===== config.mk =====
export PLATFORM = asap7
export DESIGN_NAME = uart_tx_mmio
export DESIGN_NICKNAME = d
export VERILOG_FILES = /design/src/rtl/uart_tx_pkg.sv /design/src/rtl/tx_fifo.sv /design/src/rtl/uart_tx_mmio.sv
export SDC_FILE = /design/constraint.sdc
export NUM_CORES = 1
export LEC_CHECK = 0
export BUFFER_PORTS_ARGS = -buffer_cell BUFx2_ASAP7_75t_R
export CORE_UTILIZATION = 44
export CORNER = BC
export CTS_CLUSTER_SIZE = 40
export DETAILED_ROUTE_END_ITERATION = 16
export PLACE_DENSITY = 0.71
export SYNTH_ARGS = -nofsm -noshare
export SYNTH_HDL_FRONTEND = slang
export SYNTH_SLANG_ARGS = --single-unit

===== constraint.sdc =====
# times in ps, capacitances in fF
create_clock -name i_clk -period 431 [get_ports i_clk]
set_input_delay 107.75 -clock i_clk [delete_from_list [all_inputs] [get_ports i_clk]]
set_output_delay 107.75 -clock i_clk [all_outputs]
set_load 2 [all_outputs]

===== src/rtl/uart_tx_pkg.sv =====
// Shared definitions for the memory-mapped UART transmitter: register offsets,
// STATUS bit positions and the transmit state encoding.
package uart_tx_pkg;

    // Word offsets within the 16-byte window (bus_addr[3:2]).
    localparam logic [1:0] TXDATA  = 2'd0;
    localparam logic [1:0] STATUS  = 2'd1;
    localparam logic [1:0] BAUDDIV = 2'd2;

    localparam int ST_FULL      = 0;
    localparam int ST_EMPTY     = 1;
    localparam int ST_BUSY      = 2;
    localparam int ST_OVF       = 3;
    localparam int ST_LEVEL_LSB = 8;

    typedef enum logic [1:0] {
        S_IDLE  = 2'd0,
        S_START = 2'd1,
        S_DATA  = 2'd2,
        S_STOP  = 2'd3
    } tx_state_t;

endpackage


===== src/rtl/tx_fifo.sv =====
// Synchronous byte FIFO feeding the transmitter; pointers carry one extra wrap
// bit so full and empty are told apart without a separate counter.
module tx_fifo #(
    parameter int WIDTH      = 8,
    parameter int FIFO_DEPTH = 8
) (
    input  logic                          i_clk,
    input  logic                          i_rst_n,
    input  logic                          i_push,
    input  logic                          i_pop,
    input  logic [WIDTH-1:0]              i_din,
    output logic [WIDTH-1:0]              o_dout,
    output logic                          o_full,
    output logic                          o_empty,
    output logic [$clog2(FIFO_DEPTH):0]   o_level
);

    localparam int AW = $clog2(FIFO_DEPTH);

    logic [WIDTH-1:0] r_mem [FIFO_DEPTH];
    logic [AW:0]      r_wr_ptr;
    logic [AW:0]      r_rd_ptr;
    logic             w_do_push;
    logic             w_do_pop;

    // Handshake: push is accepted only while !full, pop only while !empty;
    // a request that is not accepted has no effect, and both may fire on one edge.
    assign w_do_push = i_push && !o_full;
    assign w_do_pop  = i_pop && !o_empty;

    assign o_empty = (r_wr_ptr == r_rd_ptr);
    assign o_full  = (r_wr_ptr[AW] != r_rd_ptr[AW]) &&
                     (r_wr_ptr[AW-1:0] == r_rd_ptr[AW-1:0]);
    assign o_level = r_wr_ptr - r_rd_ptr;
    assign o_dout  = r_mem[r_rd_ptr[AW-1:0]];

    always_ff @(posedge i_clk or negedge i_rst_n) begin
        if (!i_rst_n) begin
            r_wr_ptr <= '0;
            r_rd_ptr <= '0;
        end else begin
            if (w_do_push) r_wr_ptr <= r_wr_ptr + 1'b1;
            if (w_do_pop)  r_rd_ptr <= r_rd_ptr + 1'b1;
        end
    end

    always_ff @(posedge i_clk) begin
        if (w_do_push) r_mem[r_wr_ptr[AW-1:0]] <= i_din;
    end

endmodule


===== src/rtl/uart_tx_mmio.sv =====
// Console transmitter on the data-memory port: window decode, TXDATA/STATUS/BAUDDIV
// registers, baud-period counter and the 8N1 transmit state machine.
module uart_tx_mmio
    import uart_tx_pkg::*;
#(
    parameter logic [31:0] BASE_ADDR   = 32'h8000_0000,
    parameter int          FIFO_DEPTH  = 8,
    parameter logic [15:0] DEFAULT_DIV = 16'd434
) (
    input  logic        i_clk,
    input  logic        i_rst_n,
    input  logic [31:0] i_bus_addr,
    input  logic [31:0] i_bus_wdata,
    input  logic [3:0]  i_bus_we,
    input  logic        i_bus_re,
    output logic [31:0] o_bus_rdata,
    output logic        o_tx,
    output logic [1:0]  o_dbg_state
);

    localparam int LW = $clog2(FIFO_DEPTH) + 1;

    logic            w_sel;
    logic [1:0]      w_off;
    logic            w_push;
    logic            w_ovf_clr;
    logic            w_pop;
    logic            w_fifo_full;
    logic            w_fifo_empty;
    logic [7:0]      w_fifo_dout;
    logic [LW-1:0]   w_fifo_level;
    logic [3:0]      w_level4;
    logic [15:0]     w_div_eff;
    logic            w_bit_end;
    logic [31:0]     w_status;
    logic            w_unused_ok;

    tx_state_t       r_state;
    tx_state_t       w_state_nx;
    logic            r_ovf;
    logic [15:0]     r_baud_div;
    logic [15:0]     r_baud_cnt;
    logic [15:0]     w_cnt_nx;
    logic [7:0]      r_shift;
    logic [7:0]      w_shift_nx;
    logic [2:0]      r_bit_idx;
    logic [2:0]      w_bit_idx_nx;
    logic            r_tx;
    logic            w_tx_nx;

    assign w_sel       = (i_bus_addr[31:4] == BASE_ADDR[31:4]);
    assign w_off       = i_bus_addr[3:2];
    assign w_push      = w_sel && (w_off == TXDATA) && i_bus_we[0];
    assign w_ovf_clr   = w_sel && (w_off == STATUS) && i_bus_we[0] && i_bus_wdata[ST_OVF];
    assign w_unused_ok = ^{i_bus_addr[1:0], i_bus_wdata[31:16], i_bus_we[3:2]};

    tx_fifo #(
        .WIDTH      (8),
        .FIFO_DEPTH (FIFO_DEPTH)
    ) u_fifo (
        .i_clk   (i_clk),
        .i_rst_n (i_rst_n),
        .i_push  (w_push),
        .i_pop   (w_pop),
        .i_din   (i_bus_wdata[7:0]),
        .o_dout  (w_fifo_dout),
        .o_full  (w_fifo_full),
        .o_empty (w_fifo_empty),
        .o_level (w_fifo_level)
    );

    always_ff @(posedge i_clk or negedge i_rst_n) begin
        if (!i_rst_n) begin
            r_ovf      <= 1'b0;
            r_baud_div <= DEFAULT_DIV;
        end else begin
            // Full is the pre-edge state, so a same-edge pop does not rescue the byte.
            if (w_push && w_fifo_full) r_ovf <= 1'b1;
            else if (w_ovf_clr)        r_ovf <= 1'b0;
            if (w_sel && (w_off == BAUDDIV)) begin
                if (i_bus_we[0]) r_baud_div[7:0]  <= i_bus_wdata[7:0];
                if (i_bus_we[1]) r_baud_div[15:8] <= i_bus_wdata[15:8];
            end
        end
    end

    assign w_div_eff = (r_baud_div == 16'd0) ? 16'd1 : r_baud_div;
    assign w_bit_end = (r_baud_cnt == 16'd1);

    always_ff @(posedge i_clk or negedge i_rst_n) begin
        if (!i_rst_n) begin
            r_state    <= S_IDLE;
            r_baud_cnt <= '0;
            r_shift    <= '0;
            r_bit_idx  <= '0;
            r_tx       <= 1'b1;
        end else begin
            r_state    <= w_state_nx;
            r_baud_cnt <= w_cnt_nx;
            r_shift    <= w_shift_nx;
            r_bit_idx  <= w_bit_idx_nx;
            r_tx       <= w_tx_nx;
        end
    end

    // Each bit start reloads the counter, so a divisor change lands on the next bit.
    always_comb begin
        w_state_nx   = r_state;
        w_pop        = 1'b0;
        w_tx_nx      = r_tx;
        w_shift_nx   = r_shift;
        w_bit_idx_nx = r_bit_idx;
        w_cnt_nx     = r_baud_cnt;
        case (r_state)
            S_IDLE: begin
                if (!w_fifo_empty) begin
                    w_pop      = 1'b1;
                    w_state_nx = S_START;
                    w_shift_nx = w_fifo_dout;
                    w_tx_nx    = 1'b0;
                    w_cnt_nx   = w_div_eff;
                end
            end
            S_START: begin
                if (w_bit_end) begin
                    w_state_nx   = S_DATA;
                    w_tx_nx      = r_shift[0];
                    w_bit_idx_nx = 3'd0;
                    w_cnt_nx     = w_div_eff;
                end else begin
                    w_cnt_nx = r_baud_cnt - 16'd1;
                end
            end
            S_DATA: begin
                if (w_bit_end) begin
                    w_cnt_nx = w_div_eff;
                    if (r_bit_idx == 3'd7) begin
                        w_state_nx = S_STOP;
                        w_tx_nx    = 1'b1;
                    end else begin
                        w_shift_nx   = {1'b0, r_shift[7:1]};
                        w_tx_nx      = r_shift[1];
                        w_bit_idx_nx = r_bit_idx + 3'd1;
                    end
                end else begin
                    w_cnt_nx = r_baud_cnt - 16'd1;
                end
            end
            S_STOP: begin
                if (w_bit_end) begin
                    if (!w_fifo_empty) begin
                        w_pop      = 1'b1;
                        w_state_nx = S_START;
                        w_shift_nx = w_fifo_dout;
                        w_tx_nx    = 1'b0;
                        w_cnt_nx   = w_div_eff;
                    end else begin
                        w_state_nx = S_IDLE;
                        w_cnt_nx   = 16'd0;
                    end
                end else begin
                    w_cnt_nx = r_baud_cnt - 16'd1;
                end
            end
            default: w_state_nx = S_IDLE;
        endcase
    end

    assign w_level4 = 4'(w_fifo_level);

    always_comb begin
        w_status                        = '0;
        w_status[ST_FULL]               = w_fifo_full;
        w_status[ST_EMPTY]              = w_fifo_empty;
        w_status[ST_BUSY]               = (r_state != S_IDLE);
        w_status[ST_OVF]                = r_ovf;
        w_status[ST_LEVEL_LSB +: 4]     = w_level4;
    end

    always_comb begin
        o_bus_rdata = '0;
        if (i_rst_n && w_sel && i_bus_re) begin
            case (w_off)
                STATUS:  o_bus_rdata = w_status;
                BAUDDIV: o_bus_rdata = {16'd0, r_baud_div};
                default: o_bus_rdata = '0;
            endcase
        end
    end

    assign o_tx        = r_tx;
    assign o_dbg_state = r_state;

endmodule


After elaboration in Yosys (flattened, before gate mapping):

Memories as Yosys holds them, arrays and structs flattened.
Index checks and enable logic that the tools add are counted.

* flip-flop bits (word level): 55
* RAM bits: 64
* input port bits: 71
* output and inout bits: 35
* logic and storage cells: 98
* memories kept: 1

* add/sub/neg operators: 5
* equal/unequal tests: 17
* mux-type cells: 37
* reductions and logical operators: 28

Memory list
* u_fifo.r_mem: words 8, bits a word 8, rd ports 1, clocked after memory_dff 0, write ports 1, line tx_fifo.sv:20 `logic [WIDTH-1:0] r_mem [FIFO_DEPTH];`

Operators with widths (number)
* 16-bit 2-to-1 mux: 6
* 16-bit case mux with 3 select lines: 1
* 8-bit 2-to-1 mux: 4
* 16-bit case mux with 2 select lines: 1
* 28-bit equality test, second input constant: 1
* 8-bit case mux with 3 select lines: 1
* 16-bit by 1-bit equality test with 1-bit output, second input constant: 1
* 16-bit zero test: 1
* 16-bit by 1-bit subtractor with 16-bit output, second input constant: 1
* 1-bit logical AND: 12
* 1-bit 2-to-1 mux: 12
* 2-bit != test, second input constant: 6
* 2-bit 2-to-1 mux: 5
* 3-bit 2-to-1 mux: 3
* 4-bit by 1-bit adder with 4-bit output, second input constant: 2
* 2-bit case mux with 4 select lines: 1
* 4-bit AND reduction: 2
* 2-bit equality test, second input constant: 3
* 3-bit case mux with 2 select lines: 1
* 2-bit nonzero test: 3
* 5-bit AND reduction: 1
* 2-bit by 1-bit equality test with 1-bit output, second input constant: 2
* 4-bit equality test: 1
* 2-bit zero test: 2
* 12 further kinds: 14

Logic depth before layout (Yosys ltp):

Gate-level depths: netlist of run 1.

* depth in word-level cells: 6
* depth in mapped cells: 10
* depth with buffers taken out: 7

Modules after synthesis:

Synthesis of run 1 repeated with hierarchy kept, for this count alone.

* cells, all modules: 758
* area total of the unflattened synthesis: 102.308 um2

Modules (own cells, without submodules)
* tx_fifo: times used 1, cells each 411, area an instance 55.142 um2, seq. area each 21.695 um2
* uart_tx_mmio: times used 1, cells each 347, area an instance 47.166 um2, seq. area each 17.817 um2

Worst setup path after synthesis of run 1:

Ideal clock, no wire load.

* path kind: input-to-output
* start point: in i_bus_addr[9]
* end point: out o_bus_rdata[12]
* arrival time: 277.1 ps
* data required time: 323.2 ps
* path slack: 46.1 ps
* stages on the path: 7
* buffers on the path: 2
* cell sequence: OR4x1 > OR5x1 > OR4x1 > BUFx2 > OR2x2 > BUFx3 > NOR2x1

* longest elaborated chain between the ends: 4

Ends and longest elaborated chain
* start: declaration: line uart_tx_mmio.sv:12 `input logic [31:0] i_bus_addr,`
* 28-bit equality test: line uart_tx_mmio.sv:51 `assign w_sel = (i_bus_addr[31:4] == BASE_ADDR[31:4]);`
* 1-bit logical AND (2 in series): line uart_tx_mmio.sv:182 `if (i_rst_n && w_sel && i_bus_re) begin`
* 16-bit 2-to-1 mux: line uart_tx_mmio.sv:182
* end: declaration: line uart_tx_mmio.sv:16 `output logic [31:0] o_bus_rdata,`

Every way passes these cells.

Worst setup path after layout of run 1:

* start point: reg u_fifo.r_wr_ptr[0]
* end point: out o_bus_rdata[0]

* longest elaborated chain between the ends: 4

Ends and longest elaborated chain
* start: declaration: line tx_fifo.sv:21 `logic [AW:0] r_wr_ptr;`
* start signal: assignment: line tx_fifo.sv:42 `if (w_do_push) r_wr_ptr <= r_wr_ptr + 1'b1;`
* 3-bit equality test: line tx_fifo.sv:33 `(r_wr_ptr[AW-1:0] == r_rd_ptr[AW-1:0]);`
* 1-bit logical AND: line tx_fifo.sv:32 `assign o_full = (r_wr_ptr[AW] != r_rd_ptr[AW]) &&`
* 16-bit case mux with 2 select lines: line uart_tx_mmio.sv:183 `case (w_off)`
* 16-bit 2-to-1 mux: line uart_tx_mmio.sv:182

Every way passes these cells.

==> flow_summary.ini, run 1 <==
[routing]
drtIter0Drc = 186
vias = 7483
wl_per_cell_um = 2.18
vias_per_cell = 7.41
ant_nets = 0
drt_pre_antenna_iters = 4
drc = 0
wirelength_mm = 2.20

[global_route]
grtUsageTotal_pct = 9.07
grt_max_degree = 67
grt_overflow_total = 0
grt_pass1_vias = 6901
grt_pass1_wl_mm = 3.46

[synth]
synth_warnings = 1
synth_flop_cell = DFFHQNx1
synth_top_area_cell = DFFASRHQNx1
syn_area_um2 = 101
ys_ff_latch = 119
yosysTopAreaCellShare_pct = 20.6
synth_area_leaders = DFFASRHQNx1 21%, DFFHQNx1 18%, OA21x2 9.1%, AO21x1 6.8%, NAND2x1 5.5%
syn_inst = 790
yosysSeqAreaShare_pct = 39.1
ys_types = 44
avgSynthCellArea_um2 = 0.128
synthArstFlopShare_pct = 46.2

[setup_path]
crit_required_ps = 323
r2r_start = u_fifo.r_wr_ptr[0]
arrival_ps = 296
worstReg2RegEnd = u_fifo.r_wr_ptr[3]
endpoint_kind = output port
reg2reg_slack_ps = 129
worstRegToRegCells = 5
start_kind = flip-flop
crit_type = reg -> out
crit_fanout = 14

[layout]
final_nets = 960
post-route-util_pct = 50.8
syn_to_final_growth_pct = 12.9
fin_cells = 1010
final_area_um2 = 114
diodes = 0
drive_gt1_share_pct = 32.0

[floorplan]
start_util_pct = 45.0
die_area_um2 = 294
io_pins = 106
die_w_um = 17.2
coreArea_um2 = 225
rows = 55
die_h_um = 17.2

[sta]
maxSlewHeadroom_pct = 46.8
fmax_mhz = 2470
period_minus_slack_ps = 404
drv_slew = 0
tightest_slew_ps = 170
fin_crit_sh_pct = 93.7
layout_setup_ws_ps = 26.9
fin_tns_setup_ps = 0
rsz0062_at_grt = false
holdWs_ps = 39.4
finalClockSkew_ps = 7.76
final-setup-viol-count = 0
finalHoldViolCount = 0

[clocking]
ctsHoldBuffers = 0
clockRootBuffer = BUFx4
postCtsSetupBuffers = 0
cts.sinks = 119
cts_tree = done
clk_pin_slew_worst_paths_ps = 12
cts_made_buffers = 17
clockBufferDepth = 2
htree_levels = 4
clkLatencyLatePin_ps = 65
post_cts_resized = 0

[placed_design]
pre_cts_ws_ps = 43.6
place_area_um2 = 108
dp.cells = 978
port_buffers = 69
dp_hpwl_mm = 1.53
place.gp.congestion = 0.568

[min_path]
holdPathStages = 1
min_path_type = reg -> reg
min_to = o_tx
hp-start = o_tx

[status]
status = completed

[power_and_ir_drop]
p_total_uw = 953
irDropWorstVdd_mv = 4.10
p_leak_nw = 76.6
p_per_area_nw_per_um2 = 8350

[job]
maxCapViolCount = 0
state kept, by name, indices dropped and copies added (netlist names):
signal / cells
r_shift: 8
u_fifo.r_rd_ptr: 4
r_baud_div: 16
o_tx: 1
r_bit_idx: 3
r_ovf: 1
r_baud_cnt: 16
u_fifo.r_mem: 64
u_fifo.r_wr_ptr: 4
o_dbg_state: 2
routing by layer:
layer  track usage (%)  vias up  wire length, µm
M7                   0        -                0
M6                   0        0                0
M5                2.97        0               86
M4                2.12       93              187
M3                18.2      460             1090
M2                20.9     4104              835
M1                   -     2826                -
cells in the mapped netlist, types with 2 or more instances:
cell type	n
BUFx4f	2
AND4x1	22
FAx1	2
OA22x2	7
OAI21x1	4
NAND3x1	2
AND2x2	13
OR5x1	11
AOI21x1	7
OR4x1	12
INVx1	110
AO21x1	79
AND3x1	30
OR3x1	28
AOI22x1	2
OA211x2	35
NAND2x1	64
XNOR2x2	11
AO222x2	2
AOI211x1	2
OA31x2	6
XOR2x2	4
AND5x1	5
AND5x2	2
AO221x1	6
DFFHQNx1	64
DFFASRHQNx1	55
BUFx2	59
BUFx6f	2
AO32x1	2
NOR2x1	29
AO22x1	2
OA21x2	90
BUFx3	6
OR2x2	4
worst max-delay path by stage:
stage               slack (ps)                from              end
global route                16  u_fifo.r_rd_ptr[1]  o_bus_rdata[11]
detailed placement          44       i_bus_addr[9]  o_bus_rdata[13]
CTS                         28  u_fifo.r_rd_ptr[1]  o_bus_rdata[11]
floorplan                   46       i_bus_addr[9]  o_bus_rdata[12]
global placement            45       i_bus_addr[9]  o_bus_rdata[13]
finish                      27  u_fifo.r_wr_ptr[0]   o_bus_rdata[0]
cell type report:
class                      instances  area (µm²)
tap                              110        3.21
multi-input combinational        490        51.3
sequential                       119        39.5
clock buffer                      22        4.99
tie                               71        3.11
inverter                         110        4.81
fill                            1202         110
timing repair buffer              78        5.88
clock inverter                    10        1.33
worst max-delay path, cell delays in order (launching register included):
cell and delay, ps:
DFFASRHQNx1 74, XOR2x2 41, OR4x1 54, OA22x2 34
NOR2x1 7, BUFx2 15
layout by cell type (no fill, tap or decap), types with 22 or more instances in the layout:
master       count
AO21x1          79
TIEHIx1         55
OA211x2         35
DFFASRHQNx1     55
OA21x2          90
AND4x1          22
INVx1          110
AND3x1          30
NOR2x1          29
DFFHQNx1        64
NAND2x1         64
BUFx2           70
OR3x1           28
report_power, final:
part	internal [mW]	switching, mW	total [mW]
logic	0.0113	0.0240	0.0353
registers	0.368	0.000000102	0.368
clock network	0.346	0.204	0.549
total	0.725	0.228	0.953
logic make-up (layout without fill, tap and decap cells):
| logic type | after synthesis | in the layout | synth area share [%] |
|---|---|---|---|
| AO/OA/AOI/OAI | 247 | 247 | 26.5 |
| XOR/XNOR | 16 | 16 | 2.55 |
| adder cells (fa/ha/maj) | 2 | 2 | 0.404 |
| buffers and inverters | 179 | 220 | 10.1 |
| flip-flops | 119 | 119 | 39.1 |
| other | 2 | 71 | 0.0866 |
| AND/OR/NAND/NOR | 225 | 225 | 21.3 |
(Power assumes the default switching activity.)
==> run 2: changes to the inputs <==
- clock period: 431 -> 440 ps (I/O delays scaled with it)
==> run 2 against run 1 <==
  * Worst setup slack gained 9.9 ps
  * Register-to-register slack gained 11 ps
  * Clock skew shrank 2.6 ps
  * Power shrank 0.54%
  * Via count is essentially flat
  * Largest power group unchanged
  * Highest routed layer unchanged
==> flow_summary.ini, run 2 (same netlist as run 1, synthesis figures left out) <==
[global_route]
grtUsageTotal_pct = 8.88
grt_pass1_wl_mm = 3.40
grt_overflow_total = 0
grt-busiest-layer = M2
grt_max_degree = 67
grt_pass1_vias = 6746
grt_use_m4_pct = 2.14
grt_util_m3_pct = 17.5
globalRoutem2Util_pct = 20.9

[sta]
maxSlewHeadroom_pct = 53.6
period_minus_slack_ps = 403
rsz0062_at_grt = false
finalClockSkew_ps = 5.11
tightest_slew_ps = 149
fmax_mhz = 2480
fin_tns_setup_ps = 0
fin_crit_sh_pct = 91.6
finalHoldViolCount = 0
drv_slew = 0
final-setup-viol-count = 0

[clocking]
htree_levels = 4
clk_pin_slew_worst_paths_ps = 12
postCtsSetupBuffers = 0
clkLatencyLatePin_ps = 63
cts.sinks = 119
cts_made_buffers = 17
clockBufferDepth = 2
post_cts_resized = 0
cts_tree = done
ctsHoldBuffers = 0
clockRootBuffer = BUFx4

[floorplan]
start_util_pct = 45.0
die_w_um = 17.2
die_h_um = 17.2
rows = 55
coreArea_um2 = 225
io_pins = 106
die_area_um2 = 294

[min_path]
min_to = o_tx
min_path_type = reg -> reg
holdPathStages = 1
hp-start = o_tx

[routing]
vias_per_cell = 7.41
drtIter0Drc = 207
drt_pre_antenna_iters = 4
vias = 7488
drc = 0
wirelength_mm = 2.18
ant_nets = 0
wl_per_cell_um = 2.16

[setup_path]
critical-path-top-delay-family = flip-flops
r2r_start = u_fifo.r_wr_ptr[0]
path_cells = XOR2x2, OR4x1, OA22x2, NOR2x1, BUFx2
crit_required_ps = 330
worstRegToRegCells = 5
cpMaxStageDelayCell = DFFASRHQNx1
arrival_ps = 293
worstReg2RegEnd = u_fifo.r_wr_ptr[3]
crit_fanout = 14
start_kind = flip-flop
reg2reg_slack_ps = 140
crit_type = reg -> out
endpoint_kind = output port
path_buf_inv = 1
slowest_delay_ps = 75

[placed_design]
dp.cells = 978
place.gp.congestion = 0.571
port_buffers = 69
dp_hpwl_mm = 1.52

[layout]
fin_cells = 1010
diodes = 0
drive_gt1_share_pct = 32.0
syn_to_final_growth_pct = 13.3
largest_register_ffs = 64
layout_common_cells = 110 x INVx1, 90 x OA21x2, 79 x AO21x1
final_common_cell = INVx1
final_nets = 960

[power_and_ir_drop]
p_per_area_nw_per_um2 = 8280
irDropWorstVdd_mv = 3.30
p_leak_nw = 76.7

[job]
maxCapViolCount = 0

[status]
status = completed
## run 2: cell types whose count changed in the layout (fill, tap and decap cells not counted)
cell / delta
BUFx3: +1
BUFx6f: -1
CKINVDCx5p33: +1
INVx3: -5
INVx5: +1
INVx6: +3
## run 2: worst max-delay path by stage
stage,from,endpoint,slack [ps],depth (start not counted)
final,u_fifo.r_wr_ptr[0],o_bus_rdata[0],37,5
after CTS,u_fifo.r_wr_ptr[0],o_bus_rdata[0],37,5
after global placement,i_bus_addr[9],o_bus_rdata[6],49,7
after floorplan,i_bus_addr[9],o_bus_rdata[12],51,7
after global routing,u_fifo.r_wr_ptr[1],o_bus_rdata[0],28,5
after detailed placement,i_bus_addr[9],o_bus_rdata[13],49,7
## run 2: where the power goes
part	switching (mW)	internal, mW
sequential	0.0000000992	0.360
clock	0.210	0.342
combinational	0.0236	0.0110
total	0.234	0.714
## run 2: area by class of cell
cell class	count	area [µm²]
clock buffers	22	4.99
clock inverters	10	1.74
fillers	1152	110
inverters	110	4.81
multi-input cells	490	51.3
flip-flops and latches	119	39.5
well taps	110	3.21
tie cells	71	3.11
repair buffers	78	5.82
## run 2: metal layers
metal	wire length, µm	part of all wire (%)
M5	94	4.3
M6	0	0
M7	0	0
M3	1060	48
M4	187	8.6
M2	841	39
## run 2: worst reg2reg max path, stage delays in order (launching register included)
cell and delay (ps):
DFFASRHQNx1 75, XOR2x2 42, OR4x1 55, NAND3x2 41, OR5x1 48, XOR2x1 22
## run 2: through the flow
| step | power (mW) | area, µm² | utilization [%] | setup WS (ps) | hold slack [ps] |
|---|---|---|---|---|---|
| 3_5_place_dp | 0.405 | 108 | 48.0 | 48.6 | 39.6 |
| 4_1_cts | 0.950 | 114 | 51.0 | 36.6 | 39.8 |
| 3_3_place_gp | 0.405 | 108 | 48.0 | 49.0 | 38.7 |
| 2_1_floorplan | 0.392 | 104 | - | 50.6 | 37.4 |
| 6_report | 0.948 | 114 | 51.0 | 36.8 | 39.3 |
| 5_1_grt | 0.964 | 114 | 51.0 | 28.5 | 40.5 |
==> run 3: changes to the inputs <==
- ABC_CLOCK_PERIOD_IN_PS: default -> 440
- CORE_UTILIZATION: 44 -> 25
- PLACE_DENSITY: 0.71 -> 0.49
==> run 3 against run 2 <==
  * Clock power grew 4.2%
  * Final cell count grew 3.9%
  * Largest power group unchanged
  * Clock skew shrank 0.31 ps
  * Combinational power grew 3%
  * Worst setup slack lost 3.7 ps
  * Flip-flop and latch count is the same
  * Critical path depth is the same
  * Hold slack gained 1.7 ps
  * Maximum frequency shrank 0.92%
  * First-iteration DRC count shrank 34%
==> flow_summary.ini, run 3 (same netlist as run 1, synthesis figures left out) <==
[status]
status = completed

[clocking]
clockBufferDepth = 2
cts_tree = done
ctsHoldBuffers = 0
post_cts_resized = 0
clockRootBuffer = BUFx4
cts.sinks = 119
cts_made_buffers = 17
htree_levels = 4
clkLatencyLatePin_ps = 64
clk_pin_slew_worst_paths_ps = 12
postCtsSetupBuffers = 0

[placed_design]
dp_hpwl_mm = 1.74
port_buffers = 69
place_area_um2 = 109
place.gp.congestion = 0.544

[setup_path]
critical-path-top-delay-family = flip-flops
crit_required_ps = 330
arrival_ps = 297
start_kind = flip-flop
path_cells = XOR2x2, OR4x1, OA22x2, NOR2x1, BUFx2
path_buf_inv = 1
crit_fanout = 14
endpoint_kind = output port
crit_type = reg -> out
cpMaxStageDelayCell = DFFASRHQNx1
slowest_delay_ps = 76

[layout]
syn_to_final_growth_pct = 14.5
drive_gt1_share_pct = 32.1
multi_input_area_um2 = 51.3
final_nets = 961
layout_common_cells = 110 x INVx1, 90 x OA21x2, 79 x AO21x1
final_area_um2 = 116
diodes = 0
final_common_cell = INVx1
largest_register_ffs = 64
num-fill-cells = 1861
regArea_um2 = 39.5

[floorplan]
coreArea_um2 = 400
die_h_um = 22.1
die_area_um2 = 489
io_pins = 106
start_util_pct = 25.2
die_w_um = 22.1
rows = 74

[routing]
wl_m3_mm = 1.19
vias_per_cell = 7.04
dr_wl_m4_um = 158
ant_nets = 0
m2_length_mm = 1.06
wl_per_cell_um = 2.36
vias = 7384
wirelength_mm = 2.48
drc = 0
drt_pre_antenna_iters = 4
drtIter0Drc = 137

[sta]
fmax_mhz = 2460
finalHoldViolCount = 0
fin_tns_setup_ps = 0
period_minus_slack_ps = 407
maxSlewHeadroom_pct = 48.6
tightest_slew_ps = 164
rsz0062_at_grt = false
drv_slew = 0
fin_crit_sh_pct = 92.5
finalClockSkew_ps = 4.80
final-setup-viol-count = 0

[min_path]
min_path_type = reg -> reg

[job]
maxCapViolCount = 0

[global_route]
grtUsageTotal_pct = 6.18
grt_max_degree = 67
grt_overflow_total = 0
grt_pass1_vias = 6686
grt_pass1_wl_mm = 3.72

[power_and_ir_drop]
p_total_uw = 971
p_per_area_nw_per_um2 = 8390
irDropWorstVdd_mv = 4.08
p_leak_nw = 77.1
## run 3: changes by cell type in the layout (fill, tap and decap cells not counted)
cell and delta:
BUFx24 +1, BUFx2 -1, INVx6 +1, BUFx4f +1, CKINVDCx5p33 -1, INVx3 +1
INVx5 -1, BUFx12 -1, BUFx6f +1
## run 3: cell type report
cell class | count | area share, %
repair buffers | 79 | 5.15
well taps | 148 | 3.73
flip-flops and latches | 119 | 34.1
clock inverters | 10 | 1.30
tie cells | 71 | 2.68
multi-input cells | 490 | 44.3
clock buffers | 22 | 4.52
inverters | 110 | 4.16
## run 3: final timing paths
check	cells after the start	start	end	slack (ps)
worst max-delay path	5	u_fifo.r_wr_ptr[0]	o_bus_rdata[0]	33
worst min-delay path	1	o_tx	o_tx	41
worst max register to register	5	u_fifo.r_wr_ptr[0]	u_fifo.r_wr_ptr[3]	138
worst min register to register	1	o_tx	o_tx	41
max in group asynchronous	2	i_rst_n	r_baud_div[4]	310
min in group asynchronous	2	i_rst_n	o_dbg_state[0]	75
## run 3: where the power goes
group | total [mW] | leakage (nW) | switching, mW | internal (mW)
Sequential | 0.360 | 17.2 | 0.0000000993 | 0.360
Combinational | 0.0356 | 54.0 | 0.0243 | 0.0112
Clock | 0.576 | 6.01 | 0.216 | 0.360
Total | 0.971 | 77.1 | 0.240 | 0.731
## run 3: layer usage
metal  track usage [%]  vias up  share of wire (%)
M2                14.7     4130                 43
M6                   0        0                  0
M1                   -     2828                  -
M7                   0        -                  0
M5                1.51        0                2.9
M3                12.1      344                 48
M4                1.75       82                6.4
## run 3: stage by stage
stage | instances | setup slack, ps | utilization, % | hold slack (ps)
6_report | 1049 | 33.1 | 28.9 | 41.0
5_1_grt | 1049 | 22.5 | 28.9 | 42.0
4_1_cts | 1049 | 33.7 | 28.9 | 40.6
3_5_place_dp | 1017 | 43.7 | 27.2 | 40.4
3_3_place_gp | 1017 | 43.7 | 27.2 | 39.5
2_1_floorplan | 859 | 50.6 | - | 37.4
